The PDK used here is IHP SG13G2 with a modified .lib file: the timing, capacitance and power values were changed, while the .lef, .gds and wire RC files are unchanged. All results below are for the modified .lib, and differ from what the original PDK gives.

## config.mk

```make
export PLATFORM = ihp-sg13g2
export DESIGN_NAME = main_control_flat
export DESIGN_NICKNAME = d
export VERILOG_FILES = /design/src/rtl/main_control_if.sv /design/src/rtl/main_control.sv /design/src/flat_wrapper.sv
export SDC_FILE = /design/constraint.sdc
export NUM_CORES = 1
export LEC_CHECK = 0
export ABC_AREA = 1
export BUFFER_PORTS_ARGS = -buffer_cell sg13g2_buf_2
export CAP_MARGIN = 20
export CORE_AREA = 18 18 81 84
export DETAILED_ROUTE_END_ITERATION = 10
export DIE_AREA = 0 0 99 102
export GPL_ROUTABILITY_DRIVEN = 0
export GPL_TIMING_DRIVEN = 0
export LIB_FILES = /design/modified/sg13g2_stdcell_typ_1p20V_25C.lib
export SYNTH_ARGS = -nofsm -noshare
export SYNTH_HDL_FRONTEND = slang
export SYNTH_SLANG_ARGS = --single-unit
```

## constraint.sdc

```tcl
create_clock -name clk -period 1.5 [get_ports clk]
set_clock_uncertainty 0.1 [all_clocks]
set_input_delay 0.075 -clock clk [delete_from_list [all_inputs] [get_ports clk]]
set_output_delay 0.075 -clock clk [all_outputs]
set_load 0.05 [all_outputs]
```

## src/rtl/main_control_if.sv

```systemverilog
// Control/datapath bundle for the multicycle main controller.
// master = controller side, slave = datapath side.
interface main_control_if;
  logic [5:0] ir_31_to_26;
  logic [5:0] ir_5_to_0;
  logic       branch_taken;
  logic       pc_write;
  logic       i_or_d;
  logic       mem_read;
  logic       mem_write;
  logic       ir_write;
  logic       mem_to_reg;
  logic       reg_write;
  logic       reg_dst;
  logic       jump_and_link;
  logic       is_signed;
  logic       alu_src_a;
  logic [1:0] alu_src_b;
  logic [5:0] alu_op;
  logic [1:0] pc_source;
  logic       halted;

  modport master (
    input  ir_31_to_26, ir_5_to_0, branch_taken,
    output pc_write, i_or_d, mem_read, mem_write, ir_write, mem_to_reg, reg_write, reg_dst,
           jump_and_link, is_signed, alu_src_a, alu_src_b, alu_op, pc_source, halted
  );

  modport slave (
    output ir_31_to_26, ir_5_to_0, branch_taken,
    input  pc_write, i_or_d, mem_read, mem_write, ir_write, mem_to_reg, reg_write, reg_dst,
           jump_and_link, is_signed, alu_src_a, alu_src_b, alu_op, pc_source, halted
  );
endinterface

```

## src/rtl/main_control.sv

```systemverilog
// Multicycle MIPS-style main controller: Moore FSM, with pc_write in BRANCH as the
// only input-dependent output. All outputs are held at zero while rst is high.
module main_control (
  input logic            clk,
  input logic            rst,
  main_control_if.master ctrl
);

  typedef enum logic [3:0] {
    StFetch, StDecode, StExecR, StRWb, StExecI, StIWb, StMemAddr, StMemRd,
    StMemWb, StMemWr, StBranch, StJump, StJr, StJal, StHalt
  } state_e;

  typedef struct packed {
    logic       pc_write;
    logic       i_or_d;
    logic       mem_read;
    logic       mem_write;
    logic       ir_write;
    logic       mem_to_reg;
    logic       reg_write;
    logic       reg_dst;
    logic       jump_and_link;
    logic       is_signed;
    logic       alu_src_a;
    logic [1:0] alu_src_b;
    logic [5:0] alu_op;
    logic [1:0] pc_source;
    logic       halted;
  } ctrl_t;

  state_e     state_q, state_d;
  ctrl_t      out_c, out_g;
  logic [5:0] op, funct;
  logic       op_exec_i, op_zero_ext;

  assign op          = ctrl.ir_31_to_26;
  assign funct       = ctrl.ir_5_to_0;
  assign op_exec_i   = op inside {6'h09, 6'h10, [6'h0A:6'h0E]};
  assign op_zero_ext = op inside {[6'h0C:6'h0E]};

  always_ff @(posedge clk) begin
    if (rst) state_q <= StFetch;
    else     state_q <= state_d;
  end

  always_comb begin
    state_d = state_q;
    out_c   = '0;
    case (state_q)
      StFetch: begin
        out_c.mem_read  = 1'b1;
        out_c.ir_write  = 1'b1;
        out_c.alu_src_b = 2'b01;
        out_c.alu_op    = 6'h09;
        out_c.pc_write  = 1'b1;
        state_d         = StDecode;
      end
      StDecode: begin
        // Precompute PC + (imm << 2) so BRANCH can take it from ALU_OUT.
        out_c.alu_src_b = 2'b11;
        out_c.is_signed = 1'b1;
        out_c.alu_op    = 6'h09;
        if (op == 6'h00)                    state_d = (funct == 6'h08) ? StJr : StExecR;
        else if (op == 6'h23 || op == 6'h2B) state_d = StMemAddr;
        else if (op == 6'h04 || op == 6'h05) state_d = StBranch;
        else if (op == 6'h02)               state_d = StJump;
        else if (op == 6'h03)               state_d = StJal;
        else if (op_exec_i)                 state_d = StExecI;
        else if (op == 6'h3F)               state_d = StHalt;
        else                                state_d = StFetch;
      end
      StExecR: begin
        out_c.alu_src_a = 1'b1;
        state_d         = StRWb;
      end
      StRWb: begin
        out_c.reg_dst   = 1'b1;
        out_c.reg_write = !(funct == 6'h18 || funct == 6'h19);
        state_d         = StFetch;
      end
      StExecI, StIWb: begin
        out_c.alu_op    = op;
        out_c.is_signed = !op_zero_ext;
        if (state_q == StExecI) begin
          out_c.alu_src_a = 1'b1;
          out_c.alu_src_b = 2'b10;
          state_d         = StIWb;
        end else begin
          out_c.reg_write = 1'b1;
          state_d         = StFetch;
        end
      end
      StMemAddr: begin
        out_c.alu_src_a = 1'b1;
        out_c.alu_src_b = 2'b10;
        out_c.is_signed = 1'b1;
        out_c.alu_op    = 6'h09;
        state_d         = (op == 6'h2B) ? StMemWr : StMemRd;
      end
      StMemRd: begin
        out_c.mem_read = 1'b1;
        out_c.i_or_d   = 1'b1;
        state_d        = StMemWb;
      end
      StMemWb: begin
        out_c.reg_write  = 1'b1;
        out_c.mem_to_reg = 1'b1;
        state_d          = StFetch;
      end
      StMemWr: begin
        out_c.mem_write = 1'b1;
        out_c.i_or_d    = 1'b1;
        state_d         = StFetch;
      end
      StBranch: begin
        out_c.alu_src_a = 1'b1;
        out_c.alu_op    = op;
        out_c.pc_source = 2'b01;
        out_c.pc_write  = ctrl.branch_taken;
        state_d         = StFetch;
      end
      StJump: begin
        out_c.pc_source = 2'b10;
        out_c.pc_write  = 1'b1;
        state_d         = StFetch;
      end
      StJr: begin
        out_c.pc_source = 2'b11;
        out_c.pc_write  = 1'b1;
        state_d         = StFetch;
      end
      StJal: begin
        out_c.pc_source     = 2'b10;
        out_c.pc_write      = 1'b1;
        out_c.jump_and_link = 1'b1;
        out_c.reg_write     = 1'b1;
        state_d             = StFetch;
      end
      StHalt: begin
        out_c.halted = 1'b1;
        state_d      = StHalt;
      end
      default: state_d = StFetch;
    endcase
  end

  // Gating on rst suppresses any strobe in the cycle an instruction is abandoned.
  assign out_g = rst ? '0 : out_c;

  assign ctrl.pc_write      = out_g.pc_write;
  assign ctrl.i_or_d        = out_g.i_or_d;
  assign ctrl.mem_read      = out_g.mem_read;
  assign ctrl.mem_write     = out_g.mem_write;
  assign ctrl.ir_write      = out_g.ir_write;
  assign ctrl.mem_to_reg    = out_g.mem_to_reg;
  assign ctrl.reg_write     = out_g.reg_write;
  assign ctrl.reg_dst       = out_g.reg_dst;
  assign ctrl.jump_and_link = out_g.jump_and_link;
  assign ctrl.is_signed     = out_g.is_signed;
  assign ctrl.alu_src_a     = out_g.alu_src_a;
  assign ctrl.alu_src_b     = out_g.alu_src_b;
  assign ctrl.alu_op        = out_g.alu_op;
  assign ctrl.pc_source     = out_g.pc_source;
  assign ctrl.halted        = out_g.halted;

endmodule
```

## src/flat_wrapper.sv

```systemverilog
// flat-port wrapper written by rule: the top's interface ports become plain ports
module main_control_flat 
  (clk, rst, ctrl_ir_31_to_26, ctrl_ir_5_to_0, ctrl_branch_taken, ctrl_pc_write, ctrl_i_or_d, ctrl_mem_read, ctrl_mem_write, ctrl_ir_write, ctrl_mem_to_reg, ctrl_reg_write, ctrl_reg_dst, ctrl_jump_and_link, ctrl_is_signed, ctrl_alu_src_a, ctrl_alu_src_b, ctrl_alu_op, ctrl_pc_source, ctrl_halted);
  main_control_if ctrl_i ();
  input logic clk;
  input logic rst;
  input wire logic [$bits(ctrl_i.ir_31_to_26)-1:0] ctrl_ir_31_to_26;
  input wire logic [$bits(ctrl_i.ir_5_to_0)-1:0] ctrl_ir_5_to_0;
  input wire logic [$bits(ctrl_i.branch_taken)-1:0] ctrl_branch_taken;
  output wire logic [$bits(ctrl_i.pc_write)-1:0] ctrl_pc_write;
  output wire logic [$bits(ctrl_i.i_or_d)-1:0] ctrl_i_or_d;
  output wire logic [$bits(ctrl_i.mem_read)-1:0] ctrl_mem_read;
  output wire logic [$bits(ctrl_i.mem_write)-1:0] ctrl_mem_write;
  output wire logic [$bits(ctrl_i.ir_write)-1:0] ctrl_ir_write;
  output wire logic [$bits(ctrl_i.mem_to_reg)-1:0] ctrl_mem_to_reg;
  output wire logic [$bits(ctrl_i.reg_write)-1:0] ctrl_reg_write;
  output wire logic [$bits(ctrl_i.reg_dst)-1:0] ctrl_reg_dst;
  output wire logic [$bits(ctrl_i.jump_and_link)-1:0] ctrl_jump_and_link;
  output wire logic [$bits(ctrl_i.is_signed)-1:0] ctrl_is_signed;
  output wire logic [$bits(ctrl_i.alu_src_a)-1:0] ctrl_alu_src_a;
  output wire logic [$bits(ctrl_i.alu_src_b)-1:0] ctrl_alu_src_b;
  output wire logic [$bits(ctrl_i.alu_op)-1:0] ctrl_alu_op;
  output wire logic [$bits(ctrl_i.pc_source)-1:0] ctrl_pc_source;
  output wire logic [$bits(ctrl_i.halted)-1:0] ctrl_halted;
  assign ctrl_i.ir_31_to_26 = ctrl_ir_31_to_26;
  assign ctrl_i.ir_5_to_0 = ctrl_ir_5_to_0;
  assign ctrl_i.branch_taken = ctrl_branch_taken;
  assign ctrl_pc_write = ctrl_i.pc_write;
  assign ctrl_i_or_d = ctrl_i.i_or_d;
  assign ctrl_mem_read = ctrl_i.mem_read;
  assign ctrl_mem_write = ctrl_i.mem_write;
  assign ctrl_ir_write = ctrl_i.ir_write;
  assign ctrl_mem_to_reg = ctrl_i.mem_to_reg;
  assign ctrl_reg_write = ctrl_i.reg_write;
  assign ctrl_reg_dst = ctrl_i.reg_dst;
  assign ctrl_jump_and_link = ctrl_i.jump_and_link;
  assign ctrl_is_signed = ctrl_i.is_signed;
  assign ctrl_alu_src_a = ctrl_i.alu_src_a;
  assign ctrl_alu_src_b = ctrl_i.alu_src_b;
  assign ctrl_alu_op = ctrl_i.alu_op;
  assign ctrl_pc_source = ctrl_i.pc_source;
  assign ctrl_halted = ctrl_i.halted;
  main_control u_core (.clk(clk), .rst(rst), .ctrl(ctrl_i));
endmodule
```

## ihp-sg13g2_excerpts/config.mk

```make
# Excerpt of ihp-sg13g2/config.mk
# A value set with ?= is a default, which the design's own settings replace.
export DONT_USE_CELLS += \
sg13g2_lgcp_1 \
sg13g2_sighold \
sg13g2_slgcp_1 \
sg13g2_dfrbp_2
export CORE_MARGIN ?= 17.5
export PLACE_DENSITY ?= 0.65
export MIN_ROUTING_LAYER    ?= Metal2
export MAX_ROUTING_LAYER    ?= Metal5
```

## ihp-sg13g2_excerpts/tech.lef

```lef
# Excerpt of ihp-sg13g2/lef/sg13g2_tech.lef
LAYER Metal2
  TYPE ROUTING ;
  DIRECTION VERTICAL ;
  PITCH 0.48 ;
  WIDTH 0.20 ;
END Metal2
LAYER Metal3
  TYPE ROUTING ;
  DIRECTION HORIZONTAL ;
  PITCH 0.42 ;
  WIDTH 0.20 ;
END Metal3
LAYER Metal4
  TYPE ROUTING ;
  DIRECTION VERTICAL ;
  PITCH 0.48 ;
  WIDTH 0.20 ;
END Metal4
LAYER Metal5
  TYPE ROUTING ;
  DIRECTION HORIZONTAL ;
  PITCH 0.42 ;
  WIDTH 0.20 ;
END Metal5
# Excerpt of ihp-sg13g2/lef/sg13g2_stdcell.lef
SITE CoreSite
  CLASS CORE ;
  SIZE 0.48 BY 3.78 ;
END CoreSite
```

## ihp-sg13g2_excerpts/setRC.tcl

```tcl
# Excerpt of ihp-sg13g2/setRC.tcl
# kohm/um and pF/um, for estimates until the routed wires are extracted.
set_layer_rc -layer Metal2 -resistance 2.53519E-03 -capacitance 1.69121E-04
set_layer_rc -layer Metal3 -resistance 1.54329E-03 -capacitance 1.82832E-04
set_layer_rc -layer Metal4 -resistance 6.31424E-04 -capacitance 1.66454E-04
set_layer_rc -layer Metal5 -resistance 6.84051E-04 -capacitance 8.57431E-05
set_wire_rc -signal -resistance 2.07259E-03 -capacitance 1.73072E-04
set_wire_rc -clock -resistance 2.48603E-03 -capacitance 1.44812E-04
```

## ihp-sg13g2_excerpts/modified/cells.lib

```liberty
/* modified .lib: these are not the original PDK's values */
/* Excerpt of the modified library that the flow read. Cells: for some kinds of gate, the type with
   the most instances after synthesis of the first run. Some cells of the worst setup path after
   layout of the first run are included. Some of that path's arcs have their delay table, with only
   the index points near the path's slews and loads. The other tables are samples, cut to their
   first index points. Everything else is left out. */
/* /design/modified/sg13g2_stdcell_typ_1p20V_25C.lib (modified) */
library (sg13g2_stdcell_typ_1p20V_25C) {
  delay_model : table_lookup;
  capacitive_load_unit (1,pf);
  leakage_power_unit : "1pW";
  time_unit : "1ns";
  voltage_unit : "1V";
  nom_voltage : 1.2;
  power_lut_template (POWER_7x7ds1) {
    variable_1 : input_transition_time;
    variable_2 : total_output_net_capacitance;
  }
  lu_table_template (TIMING_DELAY_7x7ds1) {
    variable_1 : input_net_transition;
    variable_2 : total_output_net_capacitance;
  }
  power_lut_template (passive_POWER_7x1ds1) {
    variable_1 : input_transition_time;
  }
  cell (sg13g2_a21o_1) {
    area : 12.7008;
    cell_leakage_power : 55.4036;
    pin (X) {
      direction : "output";
      function : "((A1*A2)+B1)";
      timing () {
        related_pin : "A1";
        timing_sense : positive_unate;
        timing_type : combinational;
        cell_rise (TIMING_DELAY_7x7ds1) {
          index_1 ("0.0186, 0.0966");
          index_2 ("0.001, 0.0234, 0.039");
          values ( \
            "0.109038, 0.204471, 0.263889", \
            "0.157468, 0.25307, 0.312459" \
          );
        }
      }
    }
    pin (A1) {
      direction : "input";
      capacitance : 0.00187513;
    }
    pin (A2) {
      direction : "input";
      capacitance : 0.00193706;
    }
    pin (B1) {
      direction : "input";
      capacitance : 0.00181582;
    }
  }
  cell (sg13g2_and2_1) {
    area : 9.072;
    cell_leakage_power : 90.8226;
    pin (X) {
      direction : "output";
      function : "(A*B)";
      timing () {
        related_pin : "A";
        timing_sense : positive_unate;
        timing_type : combinational;
        cell_rise (TIMING_DELAY_7x7ds1) {
          index_1 ("0.0186, 0.0966, 0.174");
          index_2 ("0.001, 0.0234");
          values ( \
            "0.0623196, 0.126977", \
            "0.092578, 0.15815", \
            "0.112434, 0.178783" \
          );
        }
      }
    }
    pin (A) {
      direction : "input";
      capacitance : 0.00244086;
    }
    pin (B) {
      direction : "input";
      capacitance : 0.00243468;
    }
  }
  cell (sg13g2_buf_1) {
    area : 7.2576;
    cell_leakage_power : 54.0553;
    pin (X) {
      direction : "output";
      function : "A";
    }
    pin (A) {
      direction : "input";
      capacitance : 0.00208232;
    }
  }
  cell (sg13g2_buf_4) {
    area : 14.5152;
    pin (X) {
      direction : "output";
      function : "A";
      timing () {
        related_pin : "A";
        timing_sense : positive_unate;
        timing_type : combinational;
        cell_rise (TIMING_DELAY_7x7ds1) {
          index_1 ("0.0186, 0.0966");
          index_2 ("0.001, 0.0936");
          values ( \
            "0.0878697, 0.181625", \
            "0.139577, 0.234799" \
          );
        }
      }
    }
    pin (A) {
      direction : "input";
      capacitance : 0.00340598;
    }
  }
  cell (sg13g2_dfrbpq_1) {
    area : 48.9888;
    cell_leakage_power : 229.732;
    pin (Q) {
      direction : "output";
      function : "IQ";
    }
    pin (CLK) {
      direction : "input";
      capacitance : 0.00240962;
      internal_power () {
        rise_power (passive_POWER_7x1ds1) {
          index_1 ("0.0186, 0.0966, 0.174");
          values ( \
            "0.00916884, 0.00884821, 0.00887013" \
          );
        }
      }
    }
    pin (D) {
      direction : "input";
      capacitance : 0.00123507;
    }
    pin (RESET_B) {
      direction : "input";
      capacitance : 0.00442539;
    }
    ff (IQ,IQN) {
      clear : "RESET_B'";
      clocked_on : "CLK";
      next_state : "D";
    }
  }
  cell (sg13g2_dfrbpq_2) {
    area : 50.8032;
    pin (Q) {
      direction : "output";
      function : "IQ";
      timing () {
        related_pin : "CLK";
        timing_sense : non_unate;
        timing_type : rising_edge;
        cell_fall (TIMING_DELAY_7x7ds1) {
          index_1 ("0.0186, 0.0966");
          index_2 ("0.001, 0.0468");
          values ( \
            "0.213499, 0.293336", \
            "0.261597, 0.341343" \
          );
        }
      }
    }
    pin (CLK) {
      direction : "input";
      capacitance : 0.00241778;
    }
    pin (D) {
      direction : "input";
      capacitance : 0.00123825;
    }
    pin (RESET_B) {
      direction : "input";
      capacitance : 0.00446373;
    }
    ff (IQ,IQN) {
      clear : "RESET_B'";
      clocked_on : "CLK";
      next_state : "D";
    }
  }
  cell (sg13g2_inv_1) {
    area : 5.4432;
    cell_leakage_power : 25.2013;
    pin (Y) {
      direction : "output";
      function : "!(A)";
      timing () {
        related_pin : "A";
        timing_sense : negative_unate;
        timing_type : combinational;
        cell_rise (TIMING_DELAY_7x7ds1) {
          index_1 ("0.0966, 0.174, 0.3294");
          index_2 ("0.001, 0.0234, 0.039");
          values ( \
            "0.0474017, 0.151581, 0.205087", \
            "0.0588566, 0.191626, 0.251372", \
            "0.0731255, 0.253574, 0.328933" \
          );
        }
      }
      internal_power () {
        related_pin : "A";
        rise_power (POWER_7x7ds1) {
          index_1 ("0.0186, 0.0966");
          index_2 ("0.001, 0.0234");
          values ( \
            "0.00113878, 0.0014644", \
            "0.00113844, 0.00128314" \
          );
        }
      }
    }
    pin (A) {
      direction : "input";
      capacitance : 0.00249468;
    }
  }
  cell (sg13g2_nand2_1) {
    area : 7.2576;
    cell_leakage_power : 51.1847;
    pin (Y) {
      direction : "output";
      function : "!(A*B)";
      internal_power () {
        related_pin : "B";
        rise_power (POWER_7x7ds1) {
          index_1 ("0.0186, 0.0966, 0.174");
          index_2 ("0.001, 0.0234");
          values ( \
            "0.00212915, 0.00229019", \
            "0.00196264, 0.0021416", \
            "0.00208962, 0.00207429" \
          );
        }
      }
    }
    pin (A) {
      direction : "input";
      capacitance : 0.00196243;
    }
    pin (B) {
      direction : "input";
      capacitance : 0.00202512;
    }
  }
  cell (sg13g2_nand2b_1) {
    area : 9.072;
    pin (Y) {
      direction : "output";
      function : "!(!A_N*B)";
      timing () {
        related_pin : "A_N";
        timing_sense : positive_unate;
        timing_type : combinational;
        cell_rise (TIMING_DELAY_7x7ds1) {
          index_1 ("0.0186, 0.0966, 0.174");
          index_2 ("0.001, 0.0234");
          values ( \
            "0.0541735, 0.122266", \
            "0.0888587, 0.157544", \
            "0.110734, 0.180048" \
          );
        }
      }
    }
    pin (A_N) {
      direction : "input";
      capacitance : 0.00152468;
    }
    pin (B) {
      direction : "input";
      capacitance : 0.00205725;
    }
  }
  cell (sg13g2_nor2_1) {
    area : 7.2576;
    cell_leakage_power : 36.4863;
    pin (Y) {
      direction : "output";
      function : "!(A+B)";
    }
    pin (A) {
      direction : "input";
      capacitance : 0.00273661;
    }
    pin (B) {
      direction : "input";
      capacitance : 0.00262715;
    }
  }
  cell (sg13g2_nor2_2) {
    area : 10.8864;
    pin (Y) {
      direction : "output";
      function : "!(A+B)";
      timing () {
        related_pin : "A";
        timing_sense : negative_unate;
        timing_type : combinational;
        cell_rise (TIMING_DELAY_7x7ds1) {
          index_1 ("0.0186, 0.0966");
          index_2 ("0.001, 0.0234");
          values ( \
            "0.0543645, 0.14656", \
            "0.0865648, 0.188919" \
          );
        }
      }
    }
    pin (A) {
      direction : "input";
      capacitance : 0.00522299;
    }
    pin (B) {
      direction : "input";
      capacitance : 0.00504389;
    }
  }
  cell (sg13g2_o21ai_1) {
    area : 9.072;
    cell_leakage_power : 53.1888;
    pin (Y) {
      direction : "output";
      function : "!((A1+A2)*B1)";
      timing () {
        related_pin : "A2";
        timing_sense : negative_unate;
        timing_type : combinational;
        cell_fall (TIMING_DELAY_7x7ds1) {
          index_1 ("0.0186, 0.0966");
          index_2 ("0.001, 0.0234");
          values ( \
            "0.0711735, 0.241948", \
            "0.113244, 0.305421" \
          );
        }
      }
    }
    pin (A1) {
      direction : "input";
      capacitance : 0.00300068;
    }
    pin (A2) {
      direction : "input";
      capacitance : 0.00297313;
    }
    pin (B1) {
      direction : "input";
      capacitance : 0.00285657;
    }
  }
  cell (sg13g2_tiehi) {
    area : 7.2576;
    cell_leakage_power : 37.1623;
    pin (L_HI) {
      direction : "output";
      function : "1";
    }
  }
  cell (sg13g2_xnor2_1) {
    area : 14.5152;
    cell_leakage_power : 79.8545;
    pin (Y) {
      direction : "output";
      function : "!(A^B)";
      timing () {
        related_pin : "A";
        timing_sense : non_unate;
        timing_type : combinational;
        cell_rise (TIMING_DELAY_7x7ds1) {
          index_1 ("0.0186, 0.0966, 0.174");
          index_2 ("0.001, 0.0234");
          values ( \
            "0.0511323, 0.17523", \
            "0.0770215, 0.205468", \
            "0.0931044, 0.231585" \
          );
        }
      }
    }
    pin (A) {
      direction : "input";
      capacitance : 0.0047223;
    }
    pin (B) {
      direction : "input";
      capacitance : 0.00427418;
    }
  }
}
```

# results with the modified .lib
---- The excerpt's cells in the synthesized netlist of the first run ----
cells by type
  library cell      count  area of all instances (um^2)
  inv_1             42     228.6
  nand2_1           39     283.0
  nand2b_1          9      81.6
  nor2_1            9      65.3
  o21ai_1           6      54.4
  dfrbpq_1          4      196.0
  nor2_2            4      43.5
  xnor2_1           1      14.5
  a21o_1            1      12.7
  and2_1            1      9.1
  buf_1             1      7.3
  tiehi             1      7.3
  other types (10)  45     442.7
  all cells         163    1446.1

---- Worst setup path after layout of the first run, arc by arc ----
With extracted wires. A load is pins plus wire; the timer also models wire resistance, so a delay can differ from the table's value at that load.
start of the path
  kind .................................... register to output
  launch clock arrival .................... 0.1650 ns
arcs
  library cell  pins      edges         wire delay to the input (ns)  input slew (ns)  output load (pF)  arc delay (ns)
  dfrbpq_2      CLK -> Q  rise -> fall  0.0000                        0.0338           0.0373            0.2856
  nor2_2        A -> Y    fall -> rise  0.0006                        0.0892           0.0123            0.1345
  nand2_2       A -> Y    rise -> fall  0.0001                        0.1032           0.0144            0.0891
  nor2_2        A -> Y    fall -> rise  0.0001                        0.0682           0.0093            0.1113
  nand2b_1      A_N -> Y  rise -> rise  0.0000                        0.0801           0.0051            0.0940
  o21ai_1       A2 -> Y   rise -> fall  0.0000                        0.0405           0.0033            0.1009
  inv_1         A -> Y    fall -> rise  0.0000                        0.1081           0.0041            0.0640
  buf_4         A -> X    rise -> rise  0.0000                        0.0491           0.0542            0.1616
at the end point
  arrival ................................. 1.2079 ns
  required time ........................... 1.3250 ns
  setup slack ............................. 0.1171 ns

# results with the modified .lib
==> results of run 1 <==
## cells by family after synthesis
group / after synthesis / synth area share
compound gates: 8 / 0.0527
xor+xnor: 2 / 0.0201
buf+inv: 49 / 0.198
flops: 4 / 0.136
other cells: 1 / 0.00502
simple gates: 99 / 0.588
## per-layer routing
metal   GRT usage  up-vias  wire, um
Metal1          -      590         -
Metal5          0        -         0
Metal2      0.119      429      2010
Metal4          0        0        22
Metal3     0.0743        6      1540
## power by group through the flow
stage / combinational [uW] / sequential [uW] / clock (uW)
after floorplan: 85.9 / 128 / 0
after global placement: 135 / 129 / 0
after detailed placement: 135 / 129 / 0
after CTS: 136 / 128 / 72.3
after global routing: 163 / 129 / 79.0
final: 148 / 129 / 69.7
## stage by stage
| step | power, uW | worst slack (ns) | std cells |
|---|---|---|---|
| detailed placement | 265 | 0.145 | 203 |
| finish | 346 | 0.117 | 214 |
| global placement | 264 | 0.147 | 202 |
| floorplan | 214 | -0.0328 | 166 |
| CTS | 337 | 0.00127 | 206 |
| global route | 371 | -0.00806 | 214 |
## critical path, delay by kind of cell, from the launching register on
kind                   cells  cell delay (ns)
AND/OR/NAND/NOR            4             0.42
flip-flops                 1             0.29
buffers and inverters      2             0.22
AO/OA/AOI/OAI              1             0.10
## worst paths after layout
check,slack (ns),end,startpoint
worst min register to register,0.49,u_core.state_q[0]$_SDFF_PP0_,u_core.state_q[0]$_SDFF_PP0_
worst min-delay path,0.19,u_core.state_q[0]$_SDFF_PP0_,ctrl_ir_31_to_26[1]
worst max-delay path,0.12,ctrl_is_signed,u_core.state_q[3]$_SDFF_PP0_
worst max register to register,0.20,u_core.state_q[0]$_SDFF_PP0_,u_core.state_q[3]$_SDFF_PP0_
## layout make-up
class | instances | area share
Sequential cell | 4 | 0.103
Inverter | 48 | 0.145
Timing Repair Buffer | 45 | 0.214
Clock buffer | 3 | 0.0137
Tie cell | 4 | 0.0147
Buffer | 1 | 0.00367
Multi-Input combinational cell | 109 | 0.507
## layout by cell type (no fill, tap or decap), types with 6 or more instances in the layout
master / Yosys / final
inv_1: 42 / 38
nand2_1: 39 / 36
buf_2: 0 / 35
nand3_1: 19 / 19
buf_1: 1 / 10
nand2b_1: 9 / 9
inv_2: 4 / 8
nand2_2: 5 / 8
nor2_1: 9 / 8
o21ai_1: 6 / 6
## timing repair
item | CTS | global route
setup endpoints to repair | 3 | 5
resized for setup | 2 | 15
pin swaps | 0 | 3
setup buffers | 0 | 8
==> flow_summary.yaml, run 1 <==
routing:
  post_drt_wl_per_cell_um: 16.7
  dr.pass1.iters: 4
  postRouteWirelength_mm: 3.58
  antenna_left: 0
  route.vias.total: 1025
  viasPerCell: 4.79
  drc: 0
  drt_iter0_markers: 40
cts:
  clk-insertion-delay-late_ns: 0.17
  root_buffer: "buf_2"
  max-clock-path-buffers: 2
  cts.clk_slew.worst_paths_ns: 0.03
  cts_hold_buf: 0
  cts_buffers: 3
  cts.sinks: 4
  cts_tree: "done"
  htreeDepth: 1
worst_setup_path:
  worstPathRequired_ns: 1.32
  cpMostUsedCell: "nor2_2"
  slowest_delay_ns: 0.29
  cp_cell_sequence: "nor2_2 > nand2_2 > nor2_2 > nand2b_1 > o21ai_1 > inv_1 > buf_4"
  crit_fanout: 7
  slowest_stage: "dfrbpq_2"
  critPathArrivalTime_ns: 1.21
  worst-r2r-cell-count: 7
  path_class: "reg -> out"
  end_kind: "output pin"
  start_kind: "flop"
placed_design:
  dp_hpwl_mm: 2.93
  port_buffers: 36
  placed_cell_area_um2: 1830
sta:
  tns_ns: 0
  setup_violations: 0
  slew_headroom: 0.924
  worst_pin_slew_ns: 0.190
  period_needed_ns: 1.38
  hold_violations: 0
  drv_fanout: 0
  post-route-period-util: 0.922
  max_freq_mhz: 723
  slew_violations: 0
  hold_slack_ns: 0.187
power_and_ir_drop:
  power_frac_clock: 0.201
  internal_power_uw: 231
  p_seq_frac: 0.372
  leakagePower_uw: 0.0799
  netSwitchingPower_uw: 116
  p_per_area_nw_per_um2: 175
  switching_share: 0.334
  irDropWorstVdd_mv: 1.50
  pwr-share-comb: 0.427
synth:
  synth_cell_types: 22
  syn_area_um2: 1450
  syn_area_per_cell_um2: 8.87
  synth_ff_type: "dfrbpq_1"
  synthMostInstantiatedCell: "inv_1"
  netlist_instances: 163
  synth.ff_latch_count: 4
  yosysSeqAreaShare: 0.136
  synthTopCellsByCount: "inv_1 (42), nand2_1 (39), nand3_1 (19)"
  synth_largest_area_cell: "nand2_1"
  yosys_warnings: 1
  netlist_top_cells_area: "nand2_1 (20%), inv_1 (16%), dfrbpq_1 (14%)"
  netlist.area_leader.share: 0.196
floorplanning:
  die_area_um2: 10100
  die_h_um: 102
  initial_utilization: 0.361
  fp.dieW_um: 99
  num_io_pins: 37
  core_area_um2: 4010
  taps: 0
  rows: 17
final_layout:
  fin_util: 0.494
  nFillCells: 283
  fin_area_um2: 1980
  multiInputGateArea_um2: 1000
  largest-register: "u_core.state_q"
  post_route_cells_drive_above_1_share: 0.327
  reg.largest.list: "u_core.state_q (4)"
  nets: 231
  seq_area_um2: 203
  diodes: 0
  areaGrowthSynthToFinish_pct: 36.9
  largest_reg_flops: 4
flow_run:
  maxCapViolCount: 0
global_routing:
  grt_max_degree: 9
  grt_pass1_vias: 1027
  grt_antenna_before_repair: 0
  gr-usage-all-layers: 0.0472
  overflow: 0
  grt_pass1_wl_mm: 5.59
min_path:
  hold_depth: 4
  hold_class: "in -> reg"
status:
  status: "completed"
(Power assumes the default switching activity.)
==> inputs of run 2 (changes only) <==
ABC_AREA = 0   (was 1)
CAP_MARGIN = default   (was 20)
SLEW_MARGIN = 10   (was default)
# results with the modified .lib
==> flow_summary.yaml, run 2 <==
status:
  status: "completed"
global_routing:
  grt_pass1_vias: 1163
  overflow: 0
  grt_pass1_wl_mm: 7.26
  gr-usage-all-layers: 0.0625
  grt_max_degree: 9
  grt_antenna_before_repair: 0
worst_setup_path:
  slowest_stage: "dfrbpq_2"
  rrSetupSlack_ns: 0.13
  end_kind: "output pin"
  critPathArrivalTime_ns: 1.30
  slowest_delay_ns: 0.25
  r2r_start: "u_core.state_q[3]$_SDFF_PP0_"
  worstPathRequired_ns: 1.32
  start_kind: "flop"
  endpoint: "ctrl_alu_op[4]"
  path_class: "reg -> out"
  cpMostUsedCell: "buf_8"
  timing.rr.end: "u_core.state_q[2]$_SDFF_PP0_"
  crit_start: "u_core.state_q[2]$_SDFF_PP0_"
  worst-r2r-cell-count: 6
  cp_cell_sequence: "buf_8 > nor2b_2 > a22oi_1 > nor2_2 > and2_1 > buf_8"
  crit_fanout: 6
sta:
  slew_headroom: 0.873
  tns_ns: 0
  hold_violations: 0
  drv_fanout: 0
  slew_violations: 0
  max_freq_mhz: 679
  hold_slack_ns: 0.0469
  rsz0062_at_grt: "true"
  worst_pin_slew_ns: 0.317
  layout_setup_ws_ns: 0.0268
  period_needed_ns: 1.47
  setup_violations: 0
  post-route-period-util: 0.982
power_and_ir_drop:
  leakagePower_uw: 0.0670
  p_per_area_nw_per_um2: 174
  power_uw: 445
  irDropWorstVdd_mv: 3.71
placed_design:
  pre_cts_slack_ns: -0.0597
  dp_hpwl_mm: 3.59
  port_buffers: 33
  placed_cell_area_um2: 1970
floorplanning:
  taps: 0
  fp.dieW_um: 99
  die_area_um2: 10100
  num_io_pins: 37
  die_h_um: 102
  core_area_um2: 4010
  initial_utilization: 0.381
  rows: 17
routing:
  drt_iter0_markers: 119
  dr.pass1.iters: 4
  drc: 0
  postRouteWirelength_mm: 4.55
  viasPerCell: 5.81
  post_drt_wl_per_cell_um: 22.1
  antenna_left: 0
  route.vias.total: 1197
synth:
  netlist.area_leader.share: 0.128
  yosysSeqAreaShare: 0.128
  syn_area_per_cell_um2: 10.7
  synthTopCellsByCount: "nor2_1 (18), nor2b_1 (13), nand2_1 (11)"
  syn_area_um2: 1530
  synth.ff_latch_count: 4
  synth_cell_types: 32
  netlist_instances: 143
  synth_ff_type: "dfrbpq_1"
  yosys_warnings: 1
  netlist_top_cells_area: "dfrbpq_1 (13%), nor2_1 (8.6%), nor2b_1 (7.7%)"
  synthMostInstantiatedCell: "nor2_1"
  synth_largest_area_cell: "dfrbpq_1"
cts:
  cts.sinks: 4
  cts_hold_buf: 0
  clk-insertion-delay-late_ns: 0.17
  cts.clk_slew.worst_paths_ns: 0.04
  max-clock-path-buffers: 2
  cts_buffers: 3
  cts_tree: "done"
  root_buffer: "buf_2"
  htreeDepth: 1
flow_run:
  maxCapViolCount: 0
final_layout:
  largest-register: "u_core.state_q"
  reg.largest.list: "u_core.state_q (4)"
  diodes: 0
  post_route_cells_drive_above_1_share: 0.388
  areaGrowthSynthToFinish_pct: 67.9
  fin_area_um2: 2560
  mostFrequentLayoutCells: "buf_1 (23), buf_8 (23), buf_2 (21)"
  largest_reg_flops: 4
  nets: 223
min_path:
  hold_class: "in -> reg"
  hold_path.startpoint: "ctrl_ir_31_to_26[1]"
## run 2: metal layers
| layer | up-vias | routed length (um) | GRT usage |
|---|---|---|---|
| Metal1 | 622 | - | - |
| Metal4 | 0 | 149 | 0 |
| Metal3 | 30 | 1900 | 0.0892 |
| Metal2 | 545 | 2500 | 0.169 |
| Metal5 | - | 0 | 0 |
## run 2: kinds of logic (layout without fill, tap and decap cells)
| kind of cell | count (synthesis) | count (layout) | share of synthesized area |
|---|---|---|---|
| buf+inv | 18 | 78 | 0.109 |
| flops | 4 | 4 | 0.128 |
| compound gates | 24 | 24 | 0.166 |
| other cells | 1 | 4 | 0.00476 |
| mux | 1 | 1 | 0.0119 |
| simple gates | 95 | 95 | 0.579 |
## run 2: repair_timing
action | CTS | global route
endpoints found under the setup margin | 22 | 21
setup buffers | 4 | 11
resized for setup | 57 | 17
pin swaps | 7 | 11
## run 2: final cells by class
class / count / area [um^2]
buffer: 9 / 138
timing repair buffer: 60 / 838
tie: 4 / 29.0
fill: 218 / 1450
clock buffer: 3 / 27.2
multi-input combinational: 120 / 1290
inverter: 6 / 34.5
sequential: 4 / 201
## run 2: critical path: cells and delay by family, from the launching register on
family	cells	cell delay [ns]
flops	1	0.25
simple gates	3	0.44
buf+inv	2	0.22
compound gates	1	0.22
## run 2: worst min-delay path by stage
stage | cells past startpoint | slack (ns) | to
2_1_floorplan | 2 | 0.15 | u_core.state_q[1]$_SDFF_PP0_
3_3_place_gp | 3 | 0.27 | u_core.state_q[0]$_SDFF_PP0_
3_5_place_dp | 3 | 0.23 | u_core.state_q[0]$_SDFF_PP0_
4_1_cts | 3 | 0.05 | u_core.state_q[0]$_SDFF_PP0_
5_1_grt | 3 | 0.07 | u_core.state_q[0]$_SDFF_PP0_
6_report | 3 | 0.05 | u_core.state_q[0]$_SDFF_PP0_
## run 2: through the flow
step                std cells  utilization
floorplan                 146            -
global placement          179        0.471
detailed placement        191        0.492
CTS                       197        0.588
global route              206        0.639
finish                    206        0.639
## run 2: power by group
part	switching (uW)	internal [uW]	total, uW
clock	24.3	46.6	71.0
sequential	2.79	125	128
combinational	117	129	246
==> inputs of run 3 (changes only) <==
--- a/config.mk
+++ b/config.mk
@@ -8,7 +8,6 @@
 export ABC_AREA = 0
 export BUFFER_PORTS_ARGS = -buffer_cell sg13g2_buf_2
-export CORE_AREA = 18 18 81 84
+export CORE_UTILIZATION = 35
 export DETAILED_ROUTE_END_ITERATION = 10
-export DIE_AREA = 0 0 99 102
 export GPL_ROUTABILITY_DRIVEN = 0
 export GPL_TIMING_DRIVEN = 0
==> constraint.sdc (replaced) <==
create_clock -name clk -period 1.5 [get_ports clk]
set_clock_uncertainty 0.1 [all_clocks]
set_input_delay 0.3 -clock clk [delete_from_list [all_inputs] [get_ports clk]]
set_output_delay 0.3 -clock clk [all_outputs]
set_load 0.05 [all_outputs]
# results with the modified .lib
==> flow_summary.yaml, run 3 (same netlist as run 2, synthesis figures left out) <==
sta:
  slew_violations: 0
  hold_violations: 0
  layout_setup_ws_ns: -0.336
  rsz0062_at_grt: "true"
  worst_pin_slew_ns: 0.205
  period_needed_ns: 1.84
  post-route-period-util: 1.22
  drv_fanout: 0
  setup_violations: 23
  slew_headroom: 0.918
  max_freq_mhz: 545
routing:
  viasPerCell: 6.07
  drt_iter0_markers: 143
  highest_layer: "Metal5"
  wl_metal3_mm: 2.15
  route.metal4.wl_um: 387
  post_drt_wl_per_cell_um: 24.5
  postRouteWirelength_mm: 5.45
  antenna_left: 0
  drc: 0
  dr.pass1.iters: 4
  wl_metal2_mm: 2.91
  route.vias.total: 1347
worst_setup_path:
  slowest_delay_ns: 0.25
  cpMostUsedCell: "buf_8"
  rrSetupSlack_ns: -0.06
  worst-path-buf-inv: 5
  crit_fanout: 8
  cp_top_family: "buffers and inverters"
  start_kind: "flop"
  path_class: "reg -> out"
  worstPathRequired_ns: 1.10
  crit_cells: 7
  critPathArrivalTime_ns: 1.44
  cp_cell_sequence: "buf_8 > buf_1 > buf_8 > buf_8 > o21ai_1 > nor2b_2 > buf_8"
  end_kind: "output pin"
  worst-r2r-cell-count: 8
  r2r_start: "u_core.state_q[2]$_SDFF_PP0_"
  timing.rr.end: "u_core.state_q[2]$_SDFF_PP0_"
  slowest_stage: "nor2b_2"
floorplanning:
  num_io_pins: 37
  rows: 17
  die_area_um2: 10200
  die_h_um: 101
  core_area_um2: 4230
  fp.dieW_um: 101
  taps: 0
  initial_utilization: 0.361
power_and_ir_drop:
  p_per_area_nw_per_um2: 178
  leakagePower_uw: 0.0669
  irDropWorstVdd_mv: 1.15
final_layout:
  nFillCells: 212
  largest_reg_flops: 4
  diodes: 0
  mostFrequentLayoutCells: "buf_1 (32), buf_8 (32), buf_2 (19)"
  reg.largest.list: "u_core.state_q (4)"
  areaGrowthSynthToFinish_pct: 89.1
  multiInputGateArea_um2: 1320
  largest-register: "u_core.state_q"
  seq_area_um2: 203
  post_route_cells_drive_above_1_share: 0.432
  instances_no_fill: 222
  nets: 238
global_routing:
  overflow: 0
  grt_max_degree: 9
  gr-usage-all-layers: 0.0705
  grt_pass1_vias: 1304
  grt_antenna_before_repair: 0
  grt_pass1_wl_mm: 8.34
cts:
  cts_hold_buf: 0
  clk-insertion-delay-late_ns: 0.18
  htreeDepth: 1
  cts.clk_slew.worst_paths_ns: 0.04
  root_buffer: "buf_2"
  cts_tree: "done"
  cts_buffers: 3
  cts.sinks: 4
  max-clock-path-buffers: 2
status:
  violations: "setup timing"
  status: "finished, violations left"
placed_design:
  dp_hpwl_mm: 3.73
  port_buffers: 33
  dp_cells: 191
  pre_cts_slack_ns: -0.376
flow_run:
  maxCapViolCount: 0
min_path:
  hold_depth: 3
  hold_path.startpoint: "ctrl_ir_31_to_26[1]"
  hold_end: "u_core.state_q[0]$_SDFF_PP0_"
  hold_class: "in -> reg"
==> run 3: cell count changes in the layout (fill, tap and decap cells not counted), moves of 3 or more <==
cell,delta
buf_8,+9
nor2_1,-3
buf_1,+9
nor2_2,+3
==> run 3: worst max-delay path by stage <==
| stage | slack (ns) | to | startpoint |
|---|---|---|---|
| after floorplan | -0.21 | ctrl_pc_source[0] | u_core.state_q[3]$_SDFF_PP0_ |
| after CTS | -0.22 | ctrl_alu_op[5] | u_core.state_q[2]$_SDFF_PP0_ |
| after global routing | -0.41 | ctrl_pc_source[1] | u_core.state_q[2]$_SDFF_PP0_ |
| after detailed placement | -0.38 | ctrl_alu_op[1] | u_core.state_q[0]$_SDFF_PP0_ |
| after global placement | -0.19 | ctrl_is_signed | u_core.state_q[1]$_SDFF_PP0_ |
| final | -0.34 | ctrl_pc_source[1] | u_core.state_q[2]$_SDFF_PP0_ |
==> run 3: timing repair <==
action | 4_1_cts | 5_1_grt
setup endpoints to repair | 24 | 23
pin swaps | 21 | 24
endpoints found under the hold margin | 0 | 0
resized for setup | 88 | 18
setup buffers | 24 | 9
==> run 3: per-layer routing <==
layer,vias up,GRT usage
Metal3,68,0.0957
Metal4,2,0.00284
Metal5,-,0
Metal2,622,0.198
Metal1,655,-
==> run 3: where the power goes <==
part / switching, uW / internal [uW]
Clock: 27.8 / 55.6
Sequential: 2.95 / 125
Combinational: 133 / 168
Total: 164 / 349
==> run 3: final cells by class <==
type                       count  area share
multi-input combinational    120       0.458
timing repair buffer          76       0.377
tie                            4      0.0101
buffer                         8      0.0591
clock buffer                   4      0.0119
inverter                       6      0.0126
sequential                     4      0.0704
==> run 3: worst min-delay path: cells and delay by family <==
family                 cells  cell delay, ns
buffers and inverters      1            0.08
AO/OA/AOI/OAI              1            0.08
AND/OR/NAND/NOR            1            0.04
==> run 3: per-stage QoR <==
step	total power (uW)	util	setup TNS (ns)	hold WS [ns]	cell area [um^2]
2_1_floorplan	257	-	-0.447	0.378	1650
3_3_place_gp	307	0.461	-1.26	0.480	1950
3_5_place_dp	319	0.482	-5.69	0.459	2040
4_1_cts	495	0.651	-2.75	0.258	2750
5_1_grt	540	0.683	-5.61	0.277	2880
6_report	513	0.683	-3.53	0.259	2880
